`config.mk`:
```
export PLATFORM = ihp-sg13g2
export DESIGN_NAME = uart_reg_writer
export DESIGN_NICKNAME = d
export VERILOG_FILES = /design/src/rtl/uart_reg_writer.sv
export SDC_FILE = /design/constraint.sdc
export NUM_CORES = 1
export LEC_CHECK = 0
export ABC_AREA = 1
export BUFFER_PORTS_ARGS = -buffer_cell sg13g2_buf_2
export CORE_MARGIN = 25
export CORE_UTILIZATION = 55
export CTS_CLUSTER_SIZE = 7
export DETAILED_ROUTE_END_ITERATION = 10
export PLACE_DENSITY = 0.78
export SYNTH_ARGS = -nofsm -noshare
export SYNTH_HDL_FRONTEND = slang
export SYNTH_SLANG_ARGS = --single-unit
export TNS_END_PERCENT = 5
```
`constraint.sdc`:
```
create_clock -name clk -period 2.55 [get_ports clk]
set_input_delay 0.51 -clock clk [delete_from_list [all_inputs] [get_ports clk]]
set_output_delay 0.51 -clock clk [all_outputs]
set_load 0.01 [all_outputs]
```
`src/rtl/uart_reg_writer.sv`:
```
// uart_reg_writer
//   UART receiver (8N1, or 8E1 when RX_PARITY_EN is defined) that decodes 2-byte
//   write commands and drives a register_file write port.
//   Command: header byte with bit 7 set carries the address in [ADDR_W-1:0];
//   the next clean byte is the data. A frame error drops any pending header.
//
//   Optional feature macro: RX_PARITY_EN (even parity bit between data and stop).
//
// Ports
//   clk        in   system clock
//   rst        in   asynchronous active-high reset
//   rxd        in   serial input, idle high, asynchronous to clk
//   wd3        out  register write data
//   wa3        out  register write address
//   we3        out  register write enable, one-clk pulse
//   rx_byte    out  last byte received cleanly
//   byte_valid out  one-clk pulse, rx_byte updated
//   frame_err  out  one-clk pulse, bad stop bit (or bad parity)
//   busy       out  high from start detect to stop-bit sample
module uart_reg_writer #(
  parameter int unsigned CLK_FREQ   = 50_000_000,
  parameter int unsigned BAUD       = 115200,
  parameter int unsigned OVERSAMPLE = 16,
  parameter int unsigned DATA_W     = 8,
  parameter int unsigned ADDR_W     = 3
) (
  input  logic              clk,
  input  logic              rst,
  input  logic              rxd,
  output logic [DATA_W-1:0] wd3,
  output logic [ADDR_W-1:0] wa3,
  output logic              we3,
  output logic [7:0]        rx_byte,
  output logic              byte_valid,
  output logic              frame_err,
  output logic              busy
);

  localparam int unsigned DivRaw = CLK_FREQ / (BAUD * OVERSAMPLE);
  localparam int unsigned Div    = (DivRaw == 0) ? 1 : DivRaw;
  localparam int unsigned DivW   = (Div > 1) ? $clog2(Div) : 1;
  localparam int unsigned OsW    = $clog2(OVERSAMPLE);
  localparam int unsigned HalfOs = OVERSAMPLE / 2;

  typedef enum logic [2:0] {
    StArm,
    StIdle,
    StStart,
    StData,
`ifdef RX_PARITY_EN
    StParity,
`endif
    StStop
  } rx_state_e;

  typedef enum logic {PsHdr, PsDat} ps_state_e;

  // Input synchronizer; resets to the idle level so reset never looks like a start bit.
  logic rxd_s1_q, rxd_s2_q, rxd_sync;

  always_ff @(posedge clk or posedge rst) begin
    if (rst) begin
      rxd_s1_q <= 1'b1;
      rxd_s2_q <= 1'b1;
    end else begin
      rxd_s1_q <= rxd;
      rxd_s2_q <= rxd_s1_q;
    end
  end

  assign rxd_sync = rxd_s2_q;

  // Oversample tick generator.
  logic [DivW-1:0] div_cnt_q, div_cnt_d;
  logic            tick;

  assign tick      = (div_cnt_q == DivW'(Div - 1));
  assign div_cnt_d = tick ? '0 : div_cnt_q + 1'b1;

  always_ff @(posedge clk or posedge rst) begin
    if (rst) div_cnt_q <= '0;
    else     div_cnt_q <= div_cnt_d;
  end

  // Receive FSM.
  rx_state_e        rx_state_q, rx_state_d;
  logic [OsW-1:0]   os_cnt_q, os_cnt_d;
  logic [2:0]       bit_cnt_q, bit_cnt_d;
  logic [7:0]       shift_q, shift_d;
  logic [7:0]       rx_byte_q, rx_byte_d;
  logic             byte_valid_q, byte_valid_d;
  logic             frame_err_q, frame_err_d;
  logic             os_last;
  logic             par_ok;

  assign os_last = (os_cnt_q == OsW'(OVERSAMPLE - 1));

`ifdef RX_PARITY_EN
  logic par_err_q, par_err_d;

  assign par_ok = ~par_err_q;

  always_ff @(posedge clk or posedge rst) begin
    if (rst) par_err_q <= 1'b0;
    else     par_err_q <= par_err_d;
  end
`else
  assign par_ok = 1'b1;
`endif

  always_comb begin
    rx_state_d   = rx_state_q;
    os_cnt_d     = os_cnt_q;
    bit_cnt_d    = bit_cnt_q;
    shift_d      = shift_q;
    rx_byte_d    = rx_byte_q;
    byte_valid_d = 1'b0;
    frame_err_d  = 1'b0;
`ifdef RX_PARITY_EN
    par_err_d    = par_err_q;
`endif
    unique case (rx_state_q)
      // Line must be seen high for a full bit time before any start is accepted.
      StArm: begin
        if (tick) begin
          if (!rxd_sync) begin
            os_cnt_d = '0;
          end else if (os_last) begin
            os_cnt_d   = '0;
            rx_state_d = StIdle;
          end else begin
            os_cnt_d = os_cnt_q + 1'b1;
          end
        end
      end
      StIdle: begin
        if (tick && !rxd_sync) begin
          os_cnt_d   = '0;
          rx_state_d = StStart;
        end
      end
      StStart: begin
        if (tick) begin
          if (os_cnt_q == OsW'(HalfOs - 1)) begin
            os_cnt_d   = '0;
            bit_cnt_d  = '0;
            rx_state_d = rxd_sync ? StIdle : StData;
          end else begin
            os_cnt_d = os_cnt_q + 1'b1;
          end
        end
      end
      StData: begin
        if (tick) begin
          if (os_last) begin
            os_cnt_d  = '0;
            shift_d   = {rxd_sync, shift_q[7:1]};
            bit_cnt_d = bit_cnt_q + 1'b1;
            if (bit_cnt_q == 3'd7) begin
`ifdef RX_PARITY_EN
              rx_state_d = StParity;
`else
              rx_state_d = StStop;
`endif
            end
          end else begin
            os_cnt_d = os_cnt_q + 1'b1;
          end
        end
      end
`ifdef RX_PARITY_EN
      StParity: begin
        if (tick) begin
          if (os_last) begin
            os_cnt_d   = '0;
            // Even parity: the parity bit must equal the XOR of the data bits.
            par_err_d  = rxd_sync ^ (^shift_q);
            rx_state_d = StStop;
          end else begin
            os_cnt_d = os_cnt_q + 1'b1;
          end
        end
      end
`endif
      StStop: begin
        if (tick) begin
          if (os_last) begin
            os_cnt_d   = '0;
            rx_state_d = StIdle;
            if (rxd_sync && par_ok) begin
              rx_byte_d    = shift_q;
              byte_valid_d = 1'b1;
            end else begin
              frame_err_d = 1'b1;
            end
          end else begin
            os_cnt_d = os_cnt_q + 1'b1;
          end
        end
      end
      default: rx_state_d = StArm;
    endcase
  end

  always_ff @(posedge clk or posedge rst) begin
    if (rst) begin
      rx_state_q   <= StArm;
      os_cnt_q     <= '0;
      bit_cnt_q    <= '0;
      shift_q      <= '0;
      rx_byte_q    <= '0;
      byte_valid_q <= 1'b0;
      frame_err_q  <= 1'b0;
    end else begin
      rx_state_q   <= rx_state_d;
      os_cnt_q     <= os_cnt_d;
      bit_cnt_q    <= bit_cnt_d;
      shift_q      <= shift_d;
      rx_byte_q    <= rx_byte_d;
      byte_valid_q <= byte_valid_d;
      frame_err_q  <= frame_err_d;
    end
  end

  // Command parser: header then data; consumes registered byte_valid/frame_err.
  ps_state_e         ps_q, ps_d;
  logic [ADDR_W-1:0] addr_q, addr_d;
  logic [ADDR_W-1:0] wa3_q, wa3_d;
  logic [DATA_W-1:0] wd3_q, wd3_d;
  logic              we3_q, we3_d;

  always_comb begin
    ps_d   = ps_q;
    addr_d = addr_q;
    wa3_d  = wa3_q;
    wd3_d  = wd3_q;
    we3_d  = 1'b0;
    if (frame_err_q) begin
      ps_d = PsHdr;
    end else if (byte_valid_q) begin
      case (ps_q)
        PsHdr: begin
          if (rx_byte_q[7]) begin
            addr_d = rx_byte_q[ADDR_W-1:0];
            ps_d   = PsDat;
          end
        end
        // Any byte here is data, including ones with bit 7 set.
        PsDat: begin
          we3_d = 1'b1;
          wa3_d = addr_q;
          wd3_d = DATA_W'(rx_byte_q);
          ps_d  = PsHdr;
        end
        default: ps_d = PsHdr;
      endcase
    end
  end

  always_ff @(posedge clk or posedge rst) begin
    if (rst) begin
      ps_q   <= PsHdr;
      addr_q <= '0;
      wa3_q  <= '0;
      wd3_q  <= '0;
      we3_q  <= 1'b0;
    end else begin
      ps_q   <= ps_d;
      addr_q <= addr_d;
      wa3_q  <= wa3_d;
      wd3_q  <= wd3_d;
      we3_q  <= we3_d;
    end
  end

  assign wd3        = wd3_q;
  assign wa3        = wa3_q;
  assign we3        = we3_q;
  assign rx_byte    = rx_byte_q;
  assign byte_valid = byte_valid_q;
  assign frame_err  = frame_err_q;
  assign busy       = (rx_state_q != StArm) && (rx_state_q != StIdle);

endmodule

```
; ---- Word level (Yosys, flattened, before mapping)
; Index checks and enable logic that the tools add are counted.
[totals]
out_inout_bits = 23
elab_cells = 96
input_bits = 3
ff_bits = 51
[op_classes]
reduce_logical = 16
n_eq_ne = 19
mux = 41
add_sub_neg = 3
bitwise = 2
[op_table]
columns = op, count
row1 = $mux 3, 14
row2 = $mux 4, 7
row3 = $ne 2x2->1 const B, 9
row4 = $pmux 4 s4, 1
row5 = $pmux 3 s5, 1
row6 = $mux 1, 14
row7 = $reduce_and 5->1, 2
row8 = $reduce_and 9->1, 1
row9 = $reduce_and 4->1, 2
row10 = $eq 3x2->1 const B, 2
row11 = $eq 3x3->1 const B, 2
row12 = $pmux 3 s2, 1
row13 = $reduce_and 3->1, 2
row14 = $add 5x1->5 const B, 1
row15 = $eq 5x5->1 const B, 1
row16 = $mux 5, 1
row17 = $add 4x1->4 const B, 1
row18 = $eq 4x3->1 const B, 1
row19 = $eq 4x4->1 const B, 1
row20 = $reduce_bool 2->1, 2
row21 = $reduce_bool 4->1, 1
row22 = $add 3x1->3 const B, 1
row23 = $eq 3x1->1 const B, 1
row24 = $logic_not 3->1, 1
row25 = other kinds (9), 11

; ---- Depth between registers and ports, before layout
; Gate-level depths: netlist of run 1.
[depth]
ltp_word = 5
ltp_mapped = 10
depth_no_buf = 10

; ---- Worst setup path before layout of run 1
; No wires, ideal clock.
[synth_timing]
path_type = register -> register
startpoint = register os_cnt_q[0]
endpoint = register rx_byte_q[1], in the netlist rx_byte[1]
setup_slack_ns = 1.618
path_stages_with_launch = 9
arrival_ns = 0.806
path_buffers = 2
setup_time_ns = 0.126
path_cell_list = dfrbpq_1 > nand2_2 > nor2_2 > nand2_2 > nor3_2 > nand3_1 > buf_4 > buf_16 > o21ai_1
[synth_via]
elab_chain_cells = 2
[synth_rtl]
columns = item, line_no
row1 = start: declaration, 87  ; logic [OsW-1:0] os_cnt_q, os_cnt_d;
row2 = start signal: assignment, 216  ; os_cnt_q <= os_cnt_d;
row3 = $eq 4x4->1, 96  ; assign os_last = (os_cnt_q == OsW'(OVERSAMPLE - 1));
row4 = $reduce_and 4->1 (no source line), n/a
row5 = end signal: assignment, 219  ; rx_byte_q <= rx_byte_d;
row6 = end: declaration, 90  ; logic [7:0] rx_byte_q, rx_byte_d;
; Every way passes these cells.
; A chain may end at the register's enable or synchronous reset.

; ---- Final worst setup path of run 1
[layout_timing]
startpoint = register os_cnt_q[0]
endpoint = register shift_q[2]
[layout_via]
elab_chain_cells = 2
[layout_rtl]
columns = item, line_no
row1 = $eq 4x4->1, 96
row2 = $reduce_and 3->1 (no source line), n/a
row3 = end signal: assignment, 218  ; shift_q <= shift_d;
row4 = end: declaration, 89  ; logic [7:0] shift_q, shift_d;
; Every way passes these cells.

==> reports/metrics.yaml, run 1 <==
grt_max_degree: 9
ios: 26
skew_ns: 0.00623
maxSlewViolCount: 0
worstMarginPinSlew_ns: 0.285
core_area_um2: 7220
drtPass1Iterations: 3
ant_nets: 0
drv_fanout: 0
grt_pass1_wl_um: 10100
crit_slowest_cell: "dfrbpq_1"
cts_buffers: 9
hold_class: "flop to flop"
synth_comb_area_leader: "simple AND/OR/NAND/NOR gates"
synth-seq-cells: 51
seq_area_um2: 2500
holdBufCountCts: 0
setup_violations: 0
insertion_delay_ns: 0.23
clock-sinks: 51
maxCapViolations: 0
maxSlewHeadroom_pct: 88.6
synthSimpleGateAreaFrac_pct: 19.9
portBuffers: 25
holdCritStartpoint: "rxd_s1_q"
power_density_nw_per_um2: 305
timing.fmax_ghz: 0.754
finalHoldViolations: 0
cts_buffer_depth: 2
drive_gt1_share_pct: 15.6
overflow: 0
initialDrtViolationCount: 69
cts_setup_buffers: 0
clk_pin_slew_ns: 0.05
cts_root_buf: "buf_4"
synth.area.mux_share_pct: 3.44
slowest_delay_ns: 0.23
die-area_um2: 18900
cts_tree: "built"
cts_htree_levels: 3
start_util_pct: 58.5
post_drt_via_cell_ratio: 5.69
wl_um: 6070
synth-compound-area-share_pct: 8.33
syn_nets: 253
syn_area_per_cell_um2: 16.9
yosysWarnings: 1
crit_required_ns: 2.65
whs_path_depth: 0
ys_types: 27
ys_seq_area_share_pct: 59.1
fp.dieH_um: 138
period_minus_slack_ns: 1.33
synth_xor_area_share_pct: 1.37
n_antenna_cell: 0
tap-cell-count: 0
holdPathEnd: "rxd_s2_q"
wl_metal4_um: 40
synthFlopType: "dfrbpq_1"
synth_area_um2: 4220
vias: 1680
row_count: 22
drc: 0
wl_per_cell_um: 20.6
dp_hpwl_um: 4730
holdWs_ns: 0.205
nNetsFinal: 295
grt_use_total_pct: 4.59
r2r_setup_slack_ns: 1.22
reg2regPathDepth: 8
p_leak_nw: 182
irDropWorstVdd_mv: 2.08
first_global_vias: 1768
rsz0062_at_grt: "no"
cp-end-kind: "flop"
reg2reg_to: "shift_q[2]"
startpoint_type: "flop"
syn_to_final_growth_pct: 8.51
setup_tns_ns: 0
fill_cells: 386
cts.repair.resized: 0
crit_chain: "nand2_2 > nor2_2 > nand2_2 > inv_1 > nand3_1 > buf_1 > buf_1 > o21ai_1"
worstPathArrival_ns: 1.43
syn_inst: 250
grt_antenna_before_repair: 0
critPathKind: "flop to flop"
multi_input_area_um2: 1400
wl_metal3_um: 2610
run_status: "finished clean"
path_max_fanout: 7
finalCritPeriodShare_pct: 52.0
die_w_um: 138
reg2reg_from: "os_cnt_q[0]"
wirelength_metal2_um: 3420
gp_congestion: 0.467
==> cell usage in the layout, fill, tap and decap left out <==
master / Yosys / routed
xor2_1: 1 / 1
nand2b_1: 4 / 4
inv_4: 1 / 1
o21ai_1: 30 / 30
dfrbpq_1: 51 / 51
nor3_2: 2 / 2
buf_2: 1 / 26
nand3b_1: 1 / 1
nor2_2: 2 / 2
nand3_1: 7 / 7
nor2b_1: 2 / 2
xnor2_1: 3 / 3
nand2_2: 5 / 5
a21o_1: 2 / 2
and2_1: 1 / 1
nor3_1: 1 / 1
nand4_1: 1 / 1
a21oi_1: 6 / 6
nand2_1: 56 / 56
buf_4: 2 / 9
buf_1: 1 / 11
inv_2: 1 / 1
inv_1: 36 / 41
mux2_1: 8 / 8
nor2_1: 23 / 23
==> cell usage after synthesis, types with 2 or more instances <==
cell type	n	area, µm²
nor2_2	2	21.8
a21o_1	2	25.4
buf_4	2	29.0
nand2_1	56	406
nor3_2	2	32.7
nand2_2	5	54.4
xnor2_1	3	43.5
nor2_1	23	167
nor2b_1	2	18.1
dfrbpq_1	51	2500
a21oi_1	6	54.4
mux2_1	8	145
nand3_1	7	63.5
inv_1	36	196
nand2b_1	4	36.3
o21ai_1	30	272
==> metrics by stage <==
step	instances	total power, mW	area (µm²)	setup slack [ns]	util [%]
2_1_floorplan	250	1.10	4220	0.940	-
5_1_grt	295	1.43	4580	1.01	63.4
3_3_place_gp	281	1.10	4430	1.09	61.3
6_report	295	1.40	4580	1.22	63.4
4_1_cts	295	1.40	4580	1.21	63.4
3_5_place_dp	281	1.10	4430	1.07	61.3
==> report_power, final <==
| group | switching [mW] | internal, mW |
|---|---|---|
| Combinational | 0.0117 | 0.00406 |
| Sequential | 0.00153 | 1.07 |
| Clock | 0.172 | 0.136 |
| Total | 0.185 | 1.21 |
==> kinds of logic after synthesis <==
| logic type | count (synthesis) |
|---|---|
| buffers and inverters | 44 |
| muxes | 8 |
| xor gates and xnor gates | 4 |
| DFF | 51 |
| and+or+nand+nor | 105 |
| AOI/OAI and AO/OA | 38 |
==> metal layers <==
| layer | global-route usage [%] | vias to the layer above | part of all wire (%) |
|---|---|---|---|
| Metal4 | 0 | 0 | 0.66 |
| Metal5 | 0 | - | 0 |
| Metal2 | 11.8 | 756 | 56 |
| Metal3 | 7.05 | 12 | 43 |
| Metal1 | - | 912 | - |
==> critical path: cells and delay by family, from the launching register on <==
kind                   cells  cell delay [ns]
flip-flops                 1             0.23
AND/OR/NAND/NOR            4             0.48
AO/OA/AOI/OAI              1             0.09
buffers and inverters      3             0.39
==> how the worst max path moves through the flow <==
stage,depth (start not counted),from,endpoint,slack [ns]
6_report,8,os_cnt_q[0],shift_q[2],1.22
5_1_grt,8,os_cnt_q[0],shift_q[3],1.01
4_1_cts,8,os_cnt_q[0],shift_q[2],1.21
3_5_place_dp,5,rst,we3,1.07
3_3_place_gp,5,rst,we3,1.09
2_1_floorplan,1,rst,addr_q[0],0.94
==> state kept, by name, summed over array words and instances, names as in the netlist <==
name	count
addr_q	3
we3	1
ps_q	1
div_cnt_q	5
rxd_s2_q	1
wd3	8
rxd_s1_q	1
wa3	3
bit_cnt_q	3
frame_err	1
rx_byte	8
rx_state_q	3
byte_valid	1
os_cnt_q	4
shift_q	8
==> final cells by class <==
class | count | share of cell area, %
Sequential cell | 51 | 54.5
Multi-Input combinational cell | 155 | 30.5
Timing Repair Buffer | 37 | 6.89
Inverter | 38 | 4.67
Clock buffer | 9 | 2.85
Clock inverter | 5 | 0.594
(Power assumes the default switching activity.)
==> run 2: changes to the inputs <==
--- a/config.mk
+++ b/config.mk
@@ -5,13 +5,13 @@
 export SDC_FILE = /design/constraint.sdc
 export NUM_CORES = 1
 export LEC_CHECK = 0
-export ABC_AREA = 1
+export ABC_AREA = 0
 export BUFFER_PORTS_ARGS = -buffer_cell sg13g2_buf_2
 export CORE_MARGIN = 25
-export CORE_UTILIZATION = 55
+export CORE_UTILIZATION = 52
 export CTS_CLUSTER_SIZE = 7
 export DETAILED_ROUTE_END_ITERATION = 10
-export PLACE_DENSITY = 0.78
+export PLACE_DENSITY = 0.77
 export SYNTH_ARGS = -nofsm -noshare
 export SYNTH_HDL_FRONTEND = slang
 export SYNTH_SLANG_ARGS = --single-unit
==> constraint.sdc (replaced) <==
create_clock -name clk -period 1.12 [get_ports clk]
set_input_delay 0.224 -clock clk [delete_from_list [all_inputs] [get_ports clk]]
set_output_delay 0.224 -clock clk [all_outputs]
set_load 0.01 [all_outputs]
==> reports/metrics.yaml, run 2 <==
cts_buffers: 9  # unchanged
start_util_pct: 54.4  # -4.0 points
startpoint_type: "flop"
tap-cell-count: 0  # unchanged
timing.fmax_ghz: 0.930  # +23%
maxCapViolations: 0  # unchanged
nNetsFinal: 283  # -4.1%
run_status: "finished clean"
path_max_fanout: 8  # +1
syn_nets: 214  # -15%
final_common_cell: "dfrbpq_1"
synth_top_area_share_pct: 58.8  # -0.33 points
rsz0062_at_grt: "yes"
synth_area_um2: 4250  # +0.56%
drtPass1Iterations: 4  # +1
synth.area.mux_share_pct: 12.8  # +9.4 points
row_count: 23  # +4.5%
clock-sinks: 51  # unchanged
crit_required_ns: 1.23  # -1.42 ns
wl_um: 7100  # +17%
hold_class: "input pin to flop"
die-area_um2: 19700  # +4.0%
grt_max_degree: 9  # unchanged
drc: 0  # unchanged
irDropWorstVdd_mv: 5.90  # +180%
p_sw_uw: 417  # +120%
maxSlewHeadroom_pct: 90.9  # +2.2 points
dpl_cell_area_um2: 4750  # +7.4%
final_cell_mix: "dfrbpq_1, buf_2, mux2_1"
clkPwrFrac_pct: 21.6  # -0.5 points
reg2regPathDepth: 5  # -3
wl_per_cell_um: 25.1  # +22%
r2r_setup_slack_ns: 0.04  # -1.18 ns
synth-compound-area-share_pct: 7.60  # -0.73 points
cp-end-kind: "flop"
insertion_delay_ns: 0.23  # about the same
syn_area_per_cell_um2: 20.1  # +19%
syn_inst: 211  # -16%
p_leak_nw: 205  # +12%
n_antenna_cell: 0  # unchanged
ys_seq_area_share_pct: 58.8  # -0.33 points
holdBufCountCts: 0  # unchanged
grt_antenna_before_repair: 0  # unchanged
syn_to_final_growth_pct: 17.3
design_area_um2: 4980  # +8.7%
combPwrFrac_pct: 1.7  # +0.6 points
synth.largest_area_cell: "dfrbpq_1"
power_density_nw_per_um2: 640  # +110%
finalCritPeriodShare_pct: 96.0  # +44 points
cts_root_buf: "buf_4"
clk_pin_slew_ns: 0.05  # about the same
drive_gt1_share_pct: 21.9  # +6.3 points
maxSlewViolCount: 0  # unchanged
vias: 1794  # +6.8%
setup.worst_path.start: "div_cnt_q[2]"
post_drt_via_cell_ratio: 6.34  # +11%
reg2reg_from: "div_cnt_q[2]"
skew_ns: 0.00357  # -0.00266 ns
yosysMostFrequentCell: "dfrbpq_1"
die_w_um: 140  # +2.0%
holdPathEnd: "rxd_s1_q"
synthSimpleGateAreaFrac_pct: 17.0  # -2.9 points
critPathKind: "flop to flop"
synthFlopType: "dfrbpq_1"
ios: 26  # unchanged
power_frac_seq_pct: 76.7  # about the same
worstMarginPinSlew_ns: 0.229  # -0.0563 ns
overflow: 0  # unchanged
intPower_mw: 2.77  # +130%
setup_violations: 0  # unchanged
synth_xor_area_share_pct: 0.683  # -0.69 points
fp.dieH_um: 140  # +2.0%
cts_buffer_depth: 2  # unchanged
grt_use_total_pct: 5.06  # +0.46 points
holdCritStartpoint: "rxd"
synth_comb_area_leader: "simple AND/OR/NAND/NOR gates"
reg2reg_to: "rx_byte[7]"
portBuffers: 25  # unchanged
first_global_vias: 1803  # +2.0%
period_minus_slack_ns: 1.08  # -0.251 ns
core_area_um2: 7800  # +8.0%
synth-seq-cells: 51  # unchanged
yosysWarnings: 1  # unchanged
cts_htree_levels: 3  # unchanged
synth_area_leaders: "dfrbpq_1, mux2_1, o21ai_1"
gp_congestion: 0.508  # +8.8%
dp_hpwl_um: 5440  # +15%
drv_fanout: 0  # unchanged
worstPathArrival_ns: 1.19  # -0.24 ns
finalHoldViolations: 0  # unchanged
initialDrtViolationCount: 132  # +91%
ys_types: 29  # +7.4%
final_core_util_pct: 63.8  # +0.39 points
ant_nets: 0  # unchanged
cts_tree: "built"
grt_pass1_wl_um: 11300  # +11%
whs_path_depth: 2  # +2
swShare_pct: 13.1  # -0.19 points
netlist_top_cells_count: "dfrbpq_1, mux2_1, o21ai_1"
==> run 2: cell types whose count changed after synthesis, sizes merged, moves of 3 or more <==
cell	change
a22oi	+3
inv	-25
o21ai	-15
nand3b	+3
nand4	+3
mux2	+22
or4	+4
a21oi	+5
nor3	+6
nor2	-16
or2	+6
nand2	-48
nor4	+5
==> run 2: worst max-delay path, stage by stage (launching register included) <==
cell and delay, ns:
dfrbpq_2 0.21, nand2b_2 0.11, or4_1 0.21, nor4_2 0.14, buf_8 0.13, mux2_1 0.16
==> run 2: per-layer routing <==
| layer | vias up | wire, µm | track usage (%) |
|---|---|---|---|
| Metal5 | - | 0 | 0 |
| Metal4 | 0 | 222 | 0 |
| Metal3 | 37 | 3060 | 7.44 |
| Metal2 | 822 | 3810 | 13.5 |
| Metal1 | 935 | - | - |
==> run 2: power groups by stage <==
| stage | Clock (mW) | Combinational, mW | Sequential [mW] |
|---|---|---|---|
| after global routing | 0.787 | 0.0579 | 2.44 |
| after floorplan | 0 | 0.0289 | 2.47 |
| after CTS | 0.708 | 0.0532 | 2.44 |
| final | 0.688 | 0.0528 | 2.44 |
| after global placement | 0 | 0.0519 | 2.48 |
| after detailed placement | 0 | 0.0532 | 2.48 |
==> run 2: final cells by class <==
type,count,area [µm²]
clock inverter,5,27.2
timing repair buffer,65,577
clock buffer,9,131
sequential,51,2510
inverter,13,72.6
multi-input combinational,140,1660
fill,389,2820
==> run 2: timing repair <==
item                                    in CTS  in global routing
pin swaps                                    1                  4
endpoints found under the setup margin       9                 24
setup buffers                                0                  1
resized for setup                            2                 14
==> run 2: metrics by stage <==
step	TNS [ns]	std cells	power [mW]	hold WS (ns)	setup slack, ns
detailed placement	0	268	2.53	0.187	0.00625
global route	-0.0649	283	3.28	0.0662	-0.0113
finish	0	283	3.19	0.0979	0.0445
global placement	0	268	2.53	0.186	0.0346
floorplan	-1.48	211	2.50	0.184	-0.141
CTS	0	282	3.20	0.0845	0.00228
==> run 2: cell families after synthesis <==
| logic type | after synthesis |
|---|---|
| AND/OR/NAND/NOR | 75 |
| flip-flops | 51 |
| AO/OA/AOI/OAI | 33 |
| multiplexers | 30 |
| buffers and inverters | 20 |
| XOR/XNOR | 2 |
==> run 2: how the worst max path moves through the flow <==
stage | end | slack (ns)
after floorplan | rx_byte[0] | -0.14
after global placement | shift_q[0] | 0.03
after detailed placement | shift_q[4] | 0.006
after CTS | busy | 0.002
after global routing | rx_byte[4] | -0.01
final | rx_byte[7] | 0.04
